## config.mk

```make
export PLATFORM = ihp-sg13g2
export DESIGN_NAME = ddr3_req_queue
export DESIGN_NICKNAME = d
export VERILOG_FILES = /design/src/rtl/ddr3_req_queue.sv
export SDC_FILE = /design/constraint.sdc
export NUM_CORES = 1
export LEC_CHECK = 0
export BUFFER_PORTS_ARGS = -buffer_cell sg13g2_buf_2
export CORE_MARGIN = 30
export CORE_UTILIZATION = 37
export CTS_CLUSTER_SIZE = 4
export DETAILED_ROUTE_END_ITERATION = 7
export HOLD_SLACK_MARGIN = 0.15
export PLACE_DENSITY = 0.58
export SETUP_SLACK_MARGIN = 0.05
export SLEW_MARGIN = 20
export SYNTH_ARGS = -nofsm -noshare
export SYNTH_HDL_FRONTEND = slang
export SYNTH_SLANG_ARGS = --single-unit
```

## constraint.sdc

```tcl
create_clock -name cpu_clk -period 1.9 [get_ports cpu_clk]
set_input_delay 0.19 -clock cpu_clk [delete_from_list [all_inputs] [get_ports cpu_clk]]
set_output_delay 0.19 -clock cpu_clk [all_outputs]
set_load 0.05 [all_outputs]
```

## src/rtl/ddr3_req_queue.sv

```systemverilog
// ddr3_req_queue: CPU-side request FIFO in front of the DDR3 controller.
// Buffers tagged read/write requests, issues them in order over the
// CMD_RDY/ADDR_VALID handshake, returns read data after a fixed latency and
// keeps saturating row-hit/miss statistics for issued requests.
module ddr3_req_queue #(
   parameter int DEPTH  = 4,
   parameter int TAG_W  = 4,
   parameter int RD_LAT = 6
) (
   input  logic                     cpu_clk,
   input  logic                     reset_n,
   input  logic                     req_valid,
   output logic                     req_ready,
   input  logic                     req_cmd,
   input  logic [2:0]               req_ba,
   input  logic [14:0]              req_row,
   input  logic [9:0]               req_col,
   input  logic [63:0]              req_wdata,
   input  logic [TAG_W-1:0]         req_tag,
   output logic                     rsp_valid,
   output logic [TAG_W-1:0]         rsp_tag,
   output logic [63:0]              rsp_data,
   input  logic                     mc_cmd_rdy,
   output logic                     mc_addr_valid,
   output logic                     mc_cmd,
   output logic [2:0]               mc_ba,
   output logic [14:0]              mc_addr,
   output logic [9:0]               mc_col,
   output logic [63:0]              mc_wr_data,
   input  logic [63:0]              mc_rd_data,
   output logic [$clog2(DEPTH):0]   fifo_count,
   output logic [15:0]              row_hit_cnt,
   output logic [15:0]              row_miss_cnt
);

   localparam int PW = $clog2(DEPTH);
   localparam int CW = PW + 1;

   typedef struct packed {
      logic             cmd;
      logic [2:0]       ba;
      logic [14:0]      row;
      logic [9:0]       col;
      logic [63:0]      wdata;
      logic [TAG_W-1:0] tag;
   } entry_t;

   entry_t            mem_q [DEPTH];
   entry_t            wr_entry;
   entry_t            head;

   logic [PW-1:0]     wr_ptr_q, wr_ptr_d;
   logic [PW-1:0]     rd_ptr_q, rd_ptr_d;
   logic [CW-1:0]     count_q, count_d;
   logic              push, pop, issue_rd;

   logic [RD_LAT-1:0] pipe_vld_q, pipe_vld_d;
   logic [TAG_W-1:0]  pipe_tag_q [RD_LAT];
   logic [TAG_W-1:0]  pipe_tag_d [RD_LAT];
   logic [RD_LAT-1:0] in_vld;
   logic [TAG_W-1:0]  in_tag [RD_LAT];
   logic [63:0]       rsp_data_q, rsp_data_d;

   logic [17:0]       head_key;
   logic [17:0]       last_key_q, last_key_d;
   logic              prev_vld_q, prev_vld_d;
   logic [15:0]       hit_q, hit_d;
   logic [15:0]       miss_q, miss_d;

   // Handshakes, head-entry presentation and the controller-facing fields
   always_comb begin
      req_ready     = (count_q != CW'(DEPTH));
      mc_addr_valid = (count_q != '0);
      push          = req_valid && req_ready;
      pop           = mc_addr_valid && mc_cmd_rdy;
      head          = mc_addr_valid ? mem_q[rd_ptr_q] : '0;
      issue_rd      = pop && head.cmd;
      head_key      = {head.ba, head.row};
      wr_entry      = '{cmd: req_cmd, ba: req_ba, row: req_row, col: req_col,
                        wdata: req_wdata, tag: req_tag};
      mc_cmd        = head.cmd;
      mc_ba         = head.ba;
      mc_addr       = head.row;
      mc_col        = head.col;
      mc_wr_data    = head.wdata;
      fifo_count    = count_q;
      row_hit_cnt   = hit_q;
      row_miss_cnt  = miss_q;
      rsp_valid     = pipe_vld_q[RD_LAT-1];
      rsp_tag       = pipe_tag_q[RD_LAT-1];
      rsp_data      = rsp_data_q;
   end

   // Pointer and occupancy next-state
   always_comb begin
      wr_ptr_d = wr_ptr_q;
      rd_ptr_d = rd_ptr_q;
      count_d  = count_q;
      if (push) wr_ptr_d = wr_ptr_q + PW'(1);
      if (pop)  rd_ptr_d = rd_ptr_q + PW'(1);
      case ({push, pop})
         2'b10:   count_d = count_q + CW'(1);
         2'b01:   count_d = count_q - CW'(1);
         default: count_d = count_q;
      endcase
   end

   // Read-return shift register; the last stage doubles as the response
   // register, so its tag and the captured data hold between responses
   always_comb begin
      in_vld     = '0;
      in_tag     = '{default: '0};
      in_vld[0]  = issue_rd;
      in_tag[0]  = head.tag;
      for (int unsigned i = 1; i < RD_LAT; i++) begin
         in_vld[i] = pipe_vld_q[i-1];
         in_tag[i] = pipe_tag_q[i-1];
      end
      pipe_vld_d = in_vld;
      pipe_tag_d = in_tag;
      if (!in_vld[RD_LAT-1]) pipe_tag_d[RD_LAT-1] = pipe_tag_q[RD_LAT-1];
      rsp_data_d = in_vld[RD_LAT-1] ? mc_rd_data : rsp_data_q;
   end

   // Row-hit/miss statistics, evaluated against the previously issued bank/row
   always_comb begin
      hit_d      = hit_q;
      miss_d     = miss_q;
      last_key_d = last_key_q;
      prev_vld_d = prev_vld_q;
      if (pop) begin
         if (prev_vld_q && (head_key == last_key_q)) begin
            if (hit_q != 16'hFFFF) hit_d = hit_q + 16'd1;
         end else begin
            if (miss_q != 16'hFFFF) miss_d = miss_q + 16'd1;
         end
         last_key_d = head_key;
         prev_vld_d = 1'b1;
      end
   end

   // Entry storage; contents need no reset since occupancy gates visibility
   always_ff @(posedge cpu_clk) begin
      if (push) mem_q[wr_ptr_q] <= wr_entry;
   end

   // Control, pipeline and statistics registers
   always_ff @(posedge cpu_clk or negedge reset_n) begin
      if (!reset_n) begin
         wr_ptr_q   <= '0;
         rd_ptr_q   <= '0;
         count_q    <= '0;
         pipe_vld_q <= '0;
         pipe_tag_q <= '{default: '0};
         rsp_data_q <= '0;
         last_key_q <= '0;
         prev_vld_q <= 1'b0;
         hit_q      <= '0;
         miss_q     <= '0;
      end else begin
         wr_ptr_q   <= wr_ptr_d;
         rd_ptr_q   <= rd_ptr_d;
         count_q    <= count_d;
         pipe_vld_q <= pipe_vld_d;
         pipe_tag_q <= pipe_tag_d;
         rsp_data_q <= rsp_data_d;
         last_key_q <= last_key_d;
         prev_vld_q <= prev_vld_d;
         hit_q      <= hit_d;
         miss_q     <= miss_d;
      end
   end

endmodule

```

Yosys cells after proc, flatten, opt, wreduce, memory -nomap -nowiden. Memories as Yosys holds them, arrays and structs flattened. Cells that the tools add are included.

$add $sub $neg: 6. Equality and inequality tests: 6. Multiplexer cells: 4. Bitwise gates (word level): 1. Reduce and logical (&&, ||, !) cells: 8.

Operators with widths (number): 97-bit 2-to-1 mux (1); 16-bit by 1-bit adder with 16-bit output (second input constant) (2); 16-bit != test (second input constant) (2); 18-bit equality test (1); 3-bit one-hot mux with 2 select lines (1); 3-bit AND reduction (2); 2-bit by 1-bit adder with 2-bit output (second input constant) (2); 1-bit logical AND (4); 3-bit by 1-bit adder with 3-bit output (second input constant) (1); 3-bit != test (second input constant) (1); 3-bit nonzero test (1); 3-bit by 1-bit subtractor with 3-bit output (second input constant) (1); 2-bit by 1-bit equality test with 1-bit output (second input constant) (1); 2-bit equality test (second input constant) (1); 1-bit 2-to-1 mux (2); 2-bit nonzero test (1); 1-bit NOT (1).

Flip-flop bits (word level): 152. Memory bits (writable): 388. Memories: 1.

Memories: mem_q (depth 4, bits a word 97, rd ports 1, clocked after memory_dff 0, wr ports 1, line 48) `entry_t mem_q [DEPTH];`.

Longest topological paths before layout. Gate-level depths: netlist of run 1.

Depth in word-level cells: 6. Gate-level depth with buffers: 14. Gate-level depth less buffers: 9.

Least setup slack after synthesis of run 1. Ideal clock, no wire load.

Path kind: register to register. Start point: register count_q[0], in the netlist fifo_count[0]. End point: memory mem_q[3][84] (netlist name). Arrival: 1.728 ns. Path slack: 0.051 ns. Stages on the path, launching flop included: 11. Clock period less this slack: 1.849 ns. Cells stage by stage: dfrbpq_1 > buf_2 > nor2_1 > nand2_1 > and2_1 > buf_1 > nand3_1 > buf_1 > buf_2 > buf_1 > mux2_1.

Longest elaborated chain between the ends: 4.

RTL lines: start: declaration (line 54) `logic [CW-1:0] count_q, count_d;`; start signal: assignment (line 163) `count_q <= count_d;`; 3-bit != test (line 72) `req_ready = (count_q != CW'(DEPTH));`; via req_ready (line 13) `output logic req_ready,`; 1-bit logical AND (line 74) `push = req_valid && req_ready;`; 1-bit 2-to-1 mux (line 144) `if (push) mem_q[wr_ptr_q] <= wr_entry;`; 1-bit 2-to-1 mux (not written as such) (line 144); end: declaration (line 48).

The timed path passes the listed nets, and every way through them passes these cells.

Worst setup path in the final report of run 1.
Start point: register rd_ptr_q[1]. End point: register hit_q[10], in the netlist row_hit_cnt[10].

Longest elaborated chain between the ends: 5.

RTL lines: start: declaration (line 53) `logic [PW-1:0] rd_ptr_q, rd_ptr_d;`; start signal: assignment (line 162) `rd_ptr_q <= rd_ptr_d;`; memory read 4 x 97 bit; 97-bit 2-to-1 mux (line 76) `head = mc_addr_valid ? mem_q[rd_ptr_q] : '0;`; 18-bit equality test (line 132) `if (prev_vld_q && (head_key == last_key_q)) begin`; 1-bit logical AND (line 132); 3-bit AND reduction (no source line); end signal: assignment (line 169) `hit_q <= hit_d;`; end: declaration (line 67) `logic [15:0] hit_q, hit_d;`.

No other way between the ends. A chain may end at the register's enable or synchronous reset.

==> metrics.txt, run 1 <==
simple-gate area share of the yosys netlist ~5.4%; Final ANT Viol Nets 0; Clock Path Buffers 4; initial antenna violation count 0; post-synth cell types 34; WL Metal2 53720 um; Area contributors post-synth dfrbpq_1, mux2_1, mux4_1; Worst Setup Start Kind register; Post-Syn Area 0.04410 mm2; Setup Viol. Count Final 32; RSZ-0062 raised after global routing yes; fraction of layout cells with a size suffix above 1 24.64%; Pleak 4083 nW; Cells after Synth roughly 1700; detailed-route wire length 98550 um; worst hold margin 0.1884 ns; Starting Density 37.20%; crit-path max FO 8; slowest CP cell dfrbpq_2; final cell count without fillers 2869; P per Cell Area 1055 mW/mm2; fillers 5883; GRT Total Usage roughly 7.7%; number of buffers created by CTS between 150 and 200; ant diodes 0; post-synth top area share 59.98%; Net count, final about 3000; top layer in use Metal5; first-pass GRT wire length 144800 um; Ys Warns 1; Seq/Total Area, Yosys 59.98%; row count 91; Crit path max-delay family buffers and inverters; die area 0.1642 mm2; clock slew at reported path FFs ~0.020 ns; post-synth top area cell dfrbpq_1; Metal4 wire length 874 um; total number of vias 16210; CTS tree done; post-DR wirelength/cell 34.35 um; crit path setup slack, layout -0.1218 ns; largest family of logic cells by synthesized area multiplexers; Buf+Inv Stages, Crit Path 6; WP data arrival between 2 and 2.5 ns; Compound-Gate Fraction of Synth Area 0.9575%; width of the die 405.3 um; post-synthesis mux area share 28.06%; Max Slew Vio Count 0; Clock Tree Root buf_16; flops & latches, synth 540; area grow syn2layout 45.65%; I/O pin count 364; vias in the first global route roughly 18000; die span in y 405.3 um; core area 0.1185 mm2; final clock skew 0.01418 ns; CP Capture Type register; Syn Area/Cell 26.05 um2; register area between 0.02 and 0.03 mm2; IO buf count between 300 and 400; post-synthesis xor/xnor area fraction about 1.2%; Peak Freq ~0.49 GHz; maximum vdd drop between 15 and 20 mV; Worst EP required 2.18 ns; Placer Congestion between 0.5 and 0.6; MaxCap Viol Count 0; HPWL Detailed 73140 um; drt via density 5.649; Sink Count 540; critical path class reg -> reg; grt ovf 0; Hold Fails Final Rpt 0; htree depth 5; critical path's largest stage delay around 0.20 ns; Setup Slack @ Placement -0.2614 ns; Post-synth top flop dfrbpq_1; pins over their fanout limit 1; most common cell in the netlist dfrbpq_1; final routed DRC violation total 0; status complete, but fails checks; area of the multi-input gates 0.01581 mm2; Slew @ Worst Pin approximately 0.32 ns; placed insts around 2500; largest net degree at the start of global routing 17; cell chain of the critical path buf_8 > buf_16 > buf_1 > mux2_1 > a22oi_1 > nand4_1 > buf_2 > nor4_2 > a221oi_1 > buf_4 > nor4_2 > buf_2 > nand4_1 > xnor2_1; Worst Hold Class reg -> reg; Final period util 106.4%; Worst slew margin ~87%; Metal3 routed WL 43960 um; failing checks fanout limit, setup timing; final core occ 54.19%; clock latency at the later pin of the worst-skew pair 0.40 ns; DR iter-0 viols slightly above 600; DRT Pass-1 Iters 4; Tapcell Cnt 0; Final Critical Period 2.022 ns; Synth top cells by count dfrbpq_1, mux2_1, buf_1
[routing by layer]
| metal | vias up | global-route usage (%) |
|---|---|---|
| Metal5 | - | 0 |
| Metal4 | 2 | 0.04048 |
| Metal3 | 114 | 12.65 |
| Metal2 | 7598 | 18.54 |
| Metal1 | 8492 | - |
[layout by cell type (no fill, tap or decap), types with 3 or more instances in the layout]
master	instances
and4_1	6
dlygate4sd3_1	166
nor3_2	5
nand3_1	27
inv_1	19
o21ai_1	21
xor2_1	3
a221oi_1	3
nor4_2	5
tiehi	388
mux4_1	91
dfrbpq_1	538
nand2_1	30
and2_2	4
a22oi_1	12
nor2b_1	8
and2_1	101
nor2_1	15
buf_1	150
a21oi_1	4
xnor2_1	33
nand2b_1	10
buf_4	63
nor4_1	3
nand4_1	18
buf_2	341
and3_1	3
or2_1	7
nor3_1	11
buf_16	213
buf_8	66
mux2_1	491
[worst register-to-register path: cells and delay by family (launching register included)]
| family | cells | stage delay [ns] |
|---|---|---|
| buf+inv | 6 | 0.62 |
| compound gates | 2 | 0.25 |
| xor+xnor | 1 | 0.12 |
| flops | 1 | 0.20 |
| mux | 1 | 0.17 |
| simple gates | 4 | 0.54 |
[repair_timing]
item	CTS	global route
setup endpoints to repair	108	176
pin swaps	37	25
setup buffers	18	16
hold buffers	166	0
resized for setup	192	82
hold endpoints to repair	466	0
[flip-flops by register name, indices dropped and copies added (netlist names)]
signal        cells
fifo_count        3
in_tag           20
last_key_q       18
mem_q           388
pipe_vld_q        6
prev_vld_q        1
rd_ptr_q          2
row_hit_cnt      16
row_miss_cnt     16
rsp_data         64
rsp_tag           4
wr_ptr_q          2
[area by class of cell]
type	count	share of cell area (%)
flip-flops and latches	540	41.19
multi-input cells	920	24.61
repair buffers	808	16.13
clock buffers	191	13.49
tie cells	388	4.384
inverters	22	0.2005
[power breakdown]
| part | internal [mW] | switching, mW | total, mW |
|---|---|---|---|
| Clock | 14.6 | 4.97 | 19.5 |
| Sequential | 22.9 | 2.03 | 24.9 |
| Combinational | 12.0 | 11.3 | 23.3 |
| Total | 49.5 | 18.3 | 67.8 |
[path summary, 6_finish.rpt]
kind                                    startpoint                           to  slack [ns]  cells past startpoint
max in group asynchronous                  reset_n     rsp_data[28]$_DFFE_PN0P_        0.85                      5
min reg2reg                pipe_vld_q[3]$_DFF_PN0_      pipe_vld_q[4]$_DFF_PN0_        0.19                      0
max reg2reg                rd_ptr_q[1]$_DFFE_PN0P_  row_hit_cnt[10]$_DFFE_PN0P_       -0.12                     14
max                        rd_ptr_q[1]$_DFFE_PN0P_  row_hit_cnt[10]$_DFFE_PN0P_       -0.12                     14
min                        pipe_vld_q[3]$_DFF_PN0_      pipe_vld_q[4]$_DFF_PN0_        0.19                      0
min in group asynchronous                  reset_n     rsp_data[35]$_DFFE_PN0P_        0.58                      3
[stage by stage]
stage	area [um2]	power, mW	TNS [ns]
detailed placement	50610	45.18	-8.233
global placement	50600	44.95	-4.196
finish	64240	67.77	-2.545
floorplan	46910	39.58	0
global route	64240	70.35	-6.392
CTS	63330	66.92	-0.7984
[cell families (layout without fill, tap and decap cells)]
family                    Yosys count  after routing
buffers and inverters             232           1021
xor gates and xnor gates           36             36
AOI/OAI and AO/OA                  42             42
other                               1            388
and+or+nand+nor                   260            260
muxes                             582            582
DFF                               540            540
Power figures use the tool's default switching activity.
==> inputs of run 2 (changes only) <==
- ABC_AREA: unset -> 1
==> run 2 against run 1 <==
  * The flow finishes with violations (fanout limit)
  * Register-to-register slack improved by 0.26 ns
  * Power decreased by 3.6%
  * Utilization decreased by 0.82 points
  * Die area increased by 4.1%
  * Largest cell class unchanged
==> metrics.txt, run 2 <==
commonest non-fill, non-tap cells in the layout nand2_1, dfrbpq_1, o21ai_1, tiehi, buf_2; CP Capture Type register; Hold Startpoint in_tag[17]$_DFF_PN0_; fraction of layout cells with a size suffix above 1 19.62%; Worst slew margin about 89%; most frequent CP cell nand2_1; Finished Cell Area 0.06628 mm2; Cells after Synth between 2000 and 3000; Net count, final 4252; Clock Tree Root buf_16; Metal4 wire length 886 um; cell chain of the critical path inv_4 > buf_4 > buf_8 > buf_1 > nand2_1 > nand3_1 > nand3_1 > nand2_1 > nand2_2 > nor2_1 > nand2_1 > nor3_2 > buf_2 > nand3_1 > nor2_2 > buf_4 > nand2_1 > nand2_1; Comb pwr share between 30% and 40%; Largest Register mem_q; Worst Hold Class reg -> reg; Synth top cells by count nand2_1, dfrbpq_1, o21ai_1; Metal3 routed WL 52940 um; crit-path max FO 8; failing checks fanout limit; post-synth top area share 57.20%; Slew @ Worst Pin 0.2658 ns; Worst R2R Start rd_ptr_q[0]$_DFFE_PN0P_; switching share of power a little under a third; Final period util between 90% and 100%; Sw Pwr 19.73 mW; critical path's largest stage delay 0.20 ns; WL Metal2 55690 um; P per Cell Area 985.9 mW/mm2; Crit path max-delay family simple AND/OR/NAND/NOR gates; largest net degree at the start of global routing 17; die area 0.1710 mm2; final routed DRC violation total 0; Clock Power Share approximately 30%; final clock skew 0.01717 ns; Post-Syn Area 0.04625 mm2; GRT Total Usage under 10%; Buf+Inv Stages, Crit Path 6; final cell count without fillers between 4000 and 5000; DRT Pass-1 Iters 5; area grow syn2layout 43.30%; Placer Congestion 0.6024; Placement Cell Area 0.05313 mm2; flops & latches, synth 540; clock slew at reported path FFs 0.02 ns; critical path class reg -> reg; Power, Total approximately 65 mW; Starting Density 37.24%; Peak Freq roughly 0.57 GHz; status complete, but fails checks; HPWL Detailed 79460 um; post-synth cell types 29; Hold Fails Final Rpt 0; total number of vias 21770; maximum vdd drop 43.88 mV; number of buffers created by CTS between 150 and 200; hold path depth 0; Setup Viol. Count Final 0; Sink Count 540; Final ANT Viol Nets 0; IO buf count approximately 360; Seq/Total Area, Yosys 57.20%; Area contributors post-synth dfrbpq_1, nand2_1, o21ai_1; Tapcell Cnt 0; R2R depth 18; I/O pin count 364; pins over their fanout limit 1; clock latency at the later pin of the worst-skew pair 0.40 ns; sequential share of power 36.8%; width of the die 413.6 um; drt via density between 5 and 6; Max Slew Vio Count 0; detailed-route wire length approximately 110000 um; grt ovf 0; ant diodes 0; CTS tree done; post-DR wirelength/cell 26.72 um; MaxCap Viol Count 0; Ys Warns 1; Final Critical Period between 1.5 and 2 ns; core area between 0.1 and 0.15 mm2; DR iter-0 viols 776; Worst Setup Start Kind register; Largest register FFs 388; Pleak approximately 4200 nW; Post-synth top flop dfrbpq_1; placed insts 3730; Syn Area/Cell 16.06 um2; Clock Path Buffers 4; internal power 45.61 mW; WHS Endpoint in_tag[13]$_DFF_PN0_; die span in y 413.6 um; most common cell in the netlist nand2_1; most common cell after layout, fill and taps aside nand2_1; FF-to-FF setup slack 0.14 ns; WP data arrival ~2 ns; row count 93; vias in the first global route 22770; worst reg2reg endpoint row_hit_cnt[3]$_DFFE_PN0P_; first-pass GRT wire length 163000 um; initial antenna violation count 0; RSZ-0062 raised after global routing yes; slowest CP cell dfrbpq_2; Worst EP required 2.18 ns; htree depth 5; post-synth top area cell dfrbpq_1
## run 2: what timing repair did
action,CTS,global route
pin swaps,4,15
hold buffers,164,0
resized for setup,176,154
endpoints found under the hold margin,459,0
endpoints found under the setup margin,75,108
setup buffers,2,5
## run 2: worst max path at each step
stage / end / cells past startpoint / startpoint
2_1_floorplan: row_miss_cnt[13]$_DFFE_PN0P_ / 16 / row_miss_cnt[1]$_DFFE_PN0P_
3_3_place_gp: mc_wr_data[48] / 9 / rd_ptr_q[0]$_DFFE_PN0P_
3_5_place_dp: row_hit_cnt[1]$_DFFE_PN0P_ / 18 / rd_ptr_q[0]$_DFFE_PN0P_
4_1_cts: mc_wr_data[27] / 8 / rd_ptr_q[1]$_DFFE_PN0P_
5_1_grt: row_hit_cnt[14]$_DFFE_PN0P_ / 17 / rd_ptr_q[0]$_DFFE_PN0P_
6_report: row_hit_cnt[3]$_DFFE_PN0P_ / 18 / rd_ptr_q[0]$_DFFE_PN0P_
## run 2: worst register-to-register path: stages, from the launching register on
cell and delay, ns:
dfrbpq_2 0.20, inv_4 0.04, buf_4 0.11, buf_8 0.09
buf_1 0.08, nand2_1 0.06, nand3_1 0.06, nand3_1 0.10
nand2_1 0.07, nand2_2 0.07, nor2_1 0.07, nand2_1 0.07
nor3_2 0.09, buf_2 0.10, nand3_1 0.11, nor2_2 0.09
buf_4 0.13, nand2_1 0.07, nand2_1 0.04
## run 2: through the flow
stage                     hold slack [ns]  worst slack, ns     TNS (ns)  utilization [%]
final                              0.1857           0.1365            0            53.37
after CTS                          0.1847      -0.00001177  -0.00001177            52.57
after global routing               0.1876         -0.01380     -0.06025            53.37
after detailed placement           0.1842          0.05968            0            42.78
after global placement             0.1842           0.1087            0            42.78
after floorplan                    0.1836          0.05581            0                -
## run 2: power by group through the flow
stage / registers (mW) / logic (mW) / clock network (mW)
2_1_floorplan: 24.9 / 12.2 / 0
3_3_place_gp: 24.0 / 18.7 / 0
3_5_place_dp: 24.1 / 18.8 / 0
4_1_cts: 24.0 / 20.2 / 19.8
5_1_grt: 24.4 / 23.6 / 20.4
6_report: 24.0 / 21.6 / 19.7
## run 2: layer usage
metal,GRT usage [%],share of wire (%),up-vias
Metal1,-,-,11740
Metal2,18.39,51,9857
Metal3,14.53,48,169
Metal4,0,0.81,0
Metal5,0,0,-
## run 2: cell type report
class                           count  area [um2]
Inverter                          230        1265
Sequential cell                   540       26460
Fill cell                        6717       57920
Clock buffer                      197        8707
Tie cell                          388        2816
Timing Repair Buffer              932       10620
Multi-Input combinational cell   1811       16410
## run 2: logic make-up after synthesis
family / count (synthesis) / share of synthesized area, %
XOR/XNOR: 26 / 0.8160
AO/OA/AOI/OAI: 659 / 12.94
other: 1 / 0.01569
buffers and inverters: 527 / 7.984
multiplexers: 69 / 2.707
AND/OR/NAND/NOR: 1057 / 18.34
flip-flops: 540 / 57.20
==> inputs of run 3 (changes only) <==
- PLACE_DENSITY: 0.58 -> 0.55
- RECOVER_POWER: unset -> 50
- clock period: 1.9 -> 2.15 ns (I/O delays scaled with it)
==> run 3 against run 2 <==
  * The flow still finishes with violations (fanout limit)
  * Largest power group unchanged
  * Sequential power shrank 12%
  * Wire length down 1.9%
  * Register-to-register slack improved by 0.10 ns
  * Clock skew fell by 0.0083 ns
  * Worst hold slack got worse by 0.00064 ns
  * Clock power decreased by 12%
  * Sequential share of layout area up 1.1 points
  * Critical endpoint is now mc_wr_data[12]
  * Worst setup slack gained 0.089 ns
  * Clock-buffer cell count shrank 6
==> metrics.txt, run 3 (synthesized netlist as in run 2, its figures left out) <==
IO buf count 363; MaxCap Viol Count 0; status complete, but fails checks; clock slew at reported path FFs 0.02 ns; fraction of layout cells with a size suffix above 1 between 10% and 20%; htree depth 5; Slew @ Worst Pin between 0.3 and 0.4 ns; Largest register FFs 388; Pleak 4248 nW; R2R depth 19; CP Capture Type primary output; Worst Setup Start Kind register; Starting Density about 37%; Setup Viol. Count Final 0; die span in y a little over 400 um; largest net degree at the start of global routing 17; clock latency at the later pin of the worst-skew pair ~0.4 ns; Placer Congestion 0.5983; area grow syn2layout 39.48%; DR iter-0 viols between 700 and 800; final clock skew ~0.0089 ns; Final ANT Viol Nets 0; Sink Count 540; vias in the first global route around 23000; Worst EP required 1.93 ns; Final period util between 80 and 90%; Tapcell Cnt 0; fillers 6949; internal power 38.73 mW; Clock Power Share 31.2%; Final Critical Period 1.924 ns; pins over their fanout limit 1; number of buffers created by CTS 184; WP data arrival 1.71 ns; Net count, final 4209; maximum vdd drop 53.13 mV; most common cell after layout, fill and taps aside nand2_1; final routed DRC violation total 0; Largest Register mem_q; total number of vias 21550; sequential share of power 38.1%; Clock Path Buffers 4; worst hold margin 0.1850 ns; Peak Freq 0.5196 GHz; Worst slew margin 85.99%; commonest non-fill, non-tap cells in the layout nand2_1, dfrbpq_1, o21ai_1, tiehi, buf_1; core area 0.1242 mm2; initial antenna violation count 0; Comb pwr share 30.8%; failing checks fanout limit; P per Cell Area around 860 mW/mm2; Sw Pwr 16.91 mW; Sum Neg Setup Slack 0 ns; critical path class reg -> out; hold path depth 0; width of the die between 400 and 500 um; DRT Pass-1 Iters 4; first-pass GRT wire length 160800 um; Hold Fails Final Rpt 0; ant diodes 0; Max Slew Vio Count 0; switching share of power 30.39%; CTS tree done; grt ovf 0; RSZ-0062 raised after global routing no; post-DR wirelength/cell roughly 27 um; GRT Total Usage about 8%; Clock Tree Root buf_16; row count 93; HPWL Detailed 79720 um; detailed-route wire length 107400 um; Worst Hold Class reg -> reg; die area 0.1710 mm2; I/O pin count around 360; crit-path max FO 8; drt via density 5.322
[run 3: cell type report]
type / instances / area, um2 / share of cell area, %
flip-flops and latches: 540 / 26460 / 41.01
clock buffers: 191 / 8664 / 13.43
tie cells: 388 / 2816 / 4.365
repair buffers: 889 / 9141 / 14.17
inverters: 230 / 1263 / 1.958
multi-input cells: 1811 / 16170 / 25.07
[run 3: routing by layer]
metal / vias up / track usage [%] / wire length, um
Metal5: - / 0 / 0
Metal3: 150 / 14.18 / 51370
Metal2: 9754 / 18.30 / 55220
Metal1: 11650 / - / -
Metal4: 0 / 0 / 854
[run 3: worst max-delay path: stages, from the launching register on]
cell and delay, ns:
dfrbpq_2 0.20, inv_4 0.05, buf_2 0.11, buf_4 0.13
buf_4 0.13, buf_4 0.13, buf_2 0.12, buf_4 0.12
a21oi_1 0.07, o21ai_1 0.05, a21oi_1 0.09, buf_4 0.12
[run 3: path summary, 6_finish.rpt]
path                       slack, ns                    endpoint                       from
max                             0.23              mc_wr_data[12]    rd_ptr_q[0]$_DFFE_PN0P_
min                             0.19         in_tag[7]$_DFF_PN0_       in_tag[11]$_DFF_PN0_
max reg2reg                     0.24  row_hit_cnt[6]$_DFFE_PN0P_  fifo_count[1]$_DFFE_PN0P_
min reg2reg                     0.19         in_tag[7]$_DFF_PN0_       in_tag[11]$_DFF_PN0_
max in group asynchronous       1.31      prev_vld_q$_DFFE_PN0P_                    reset_n
min in group asynchronous       0.39     rsp_data[6]$_DFFE_PN0P_                    reset_n
[run 3: power by group through the flow]
stage | clock network (mW) | logic (mW) | registers [mW]
2_1_floorplan | 0 | 10.8 | 22.0
3_3_place_gp | 0 | 16.3 | 21.2
3_5_place_dp | 0 | 16.4 | 21.3
4_1_cts | 17.4 | 17.1 | 21.2
5_1_grt | 18.0 | 18.8 | 21.5
6_report | 17.3 | 17.1 | 21.2
[run 3: what timing repair did]
action	CTS	global route
gates cloned	0	0
hold buffers	163	0
pin swaps	0	8
resized for setup	100	75
endpoints found under the setup margin	61	87
setup buffers	3	14
endpoints found under the hold margin	458	0
[run 3: stage by stage]
stage	setup WS (ns)	instances	util, %	area [um2]	power, mW
after floorplan	0.2421	3266	-	49060	32.75
after detailed placement	0.1424	3678	42.35	52590	37.62
after global routing	0.03854	4049	51.94	64510	58.31
after global placement	0.1351	3678	42.35	52590	37.51
after CTS	0.02505	4035	51.77	64300	55.73
final	0.2256	4049	51.94	64510	55.64
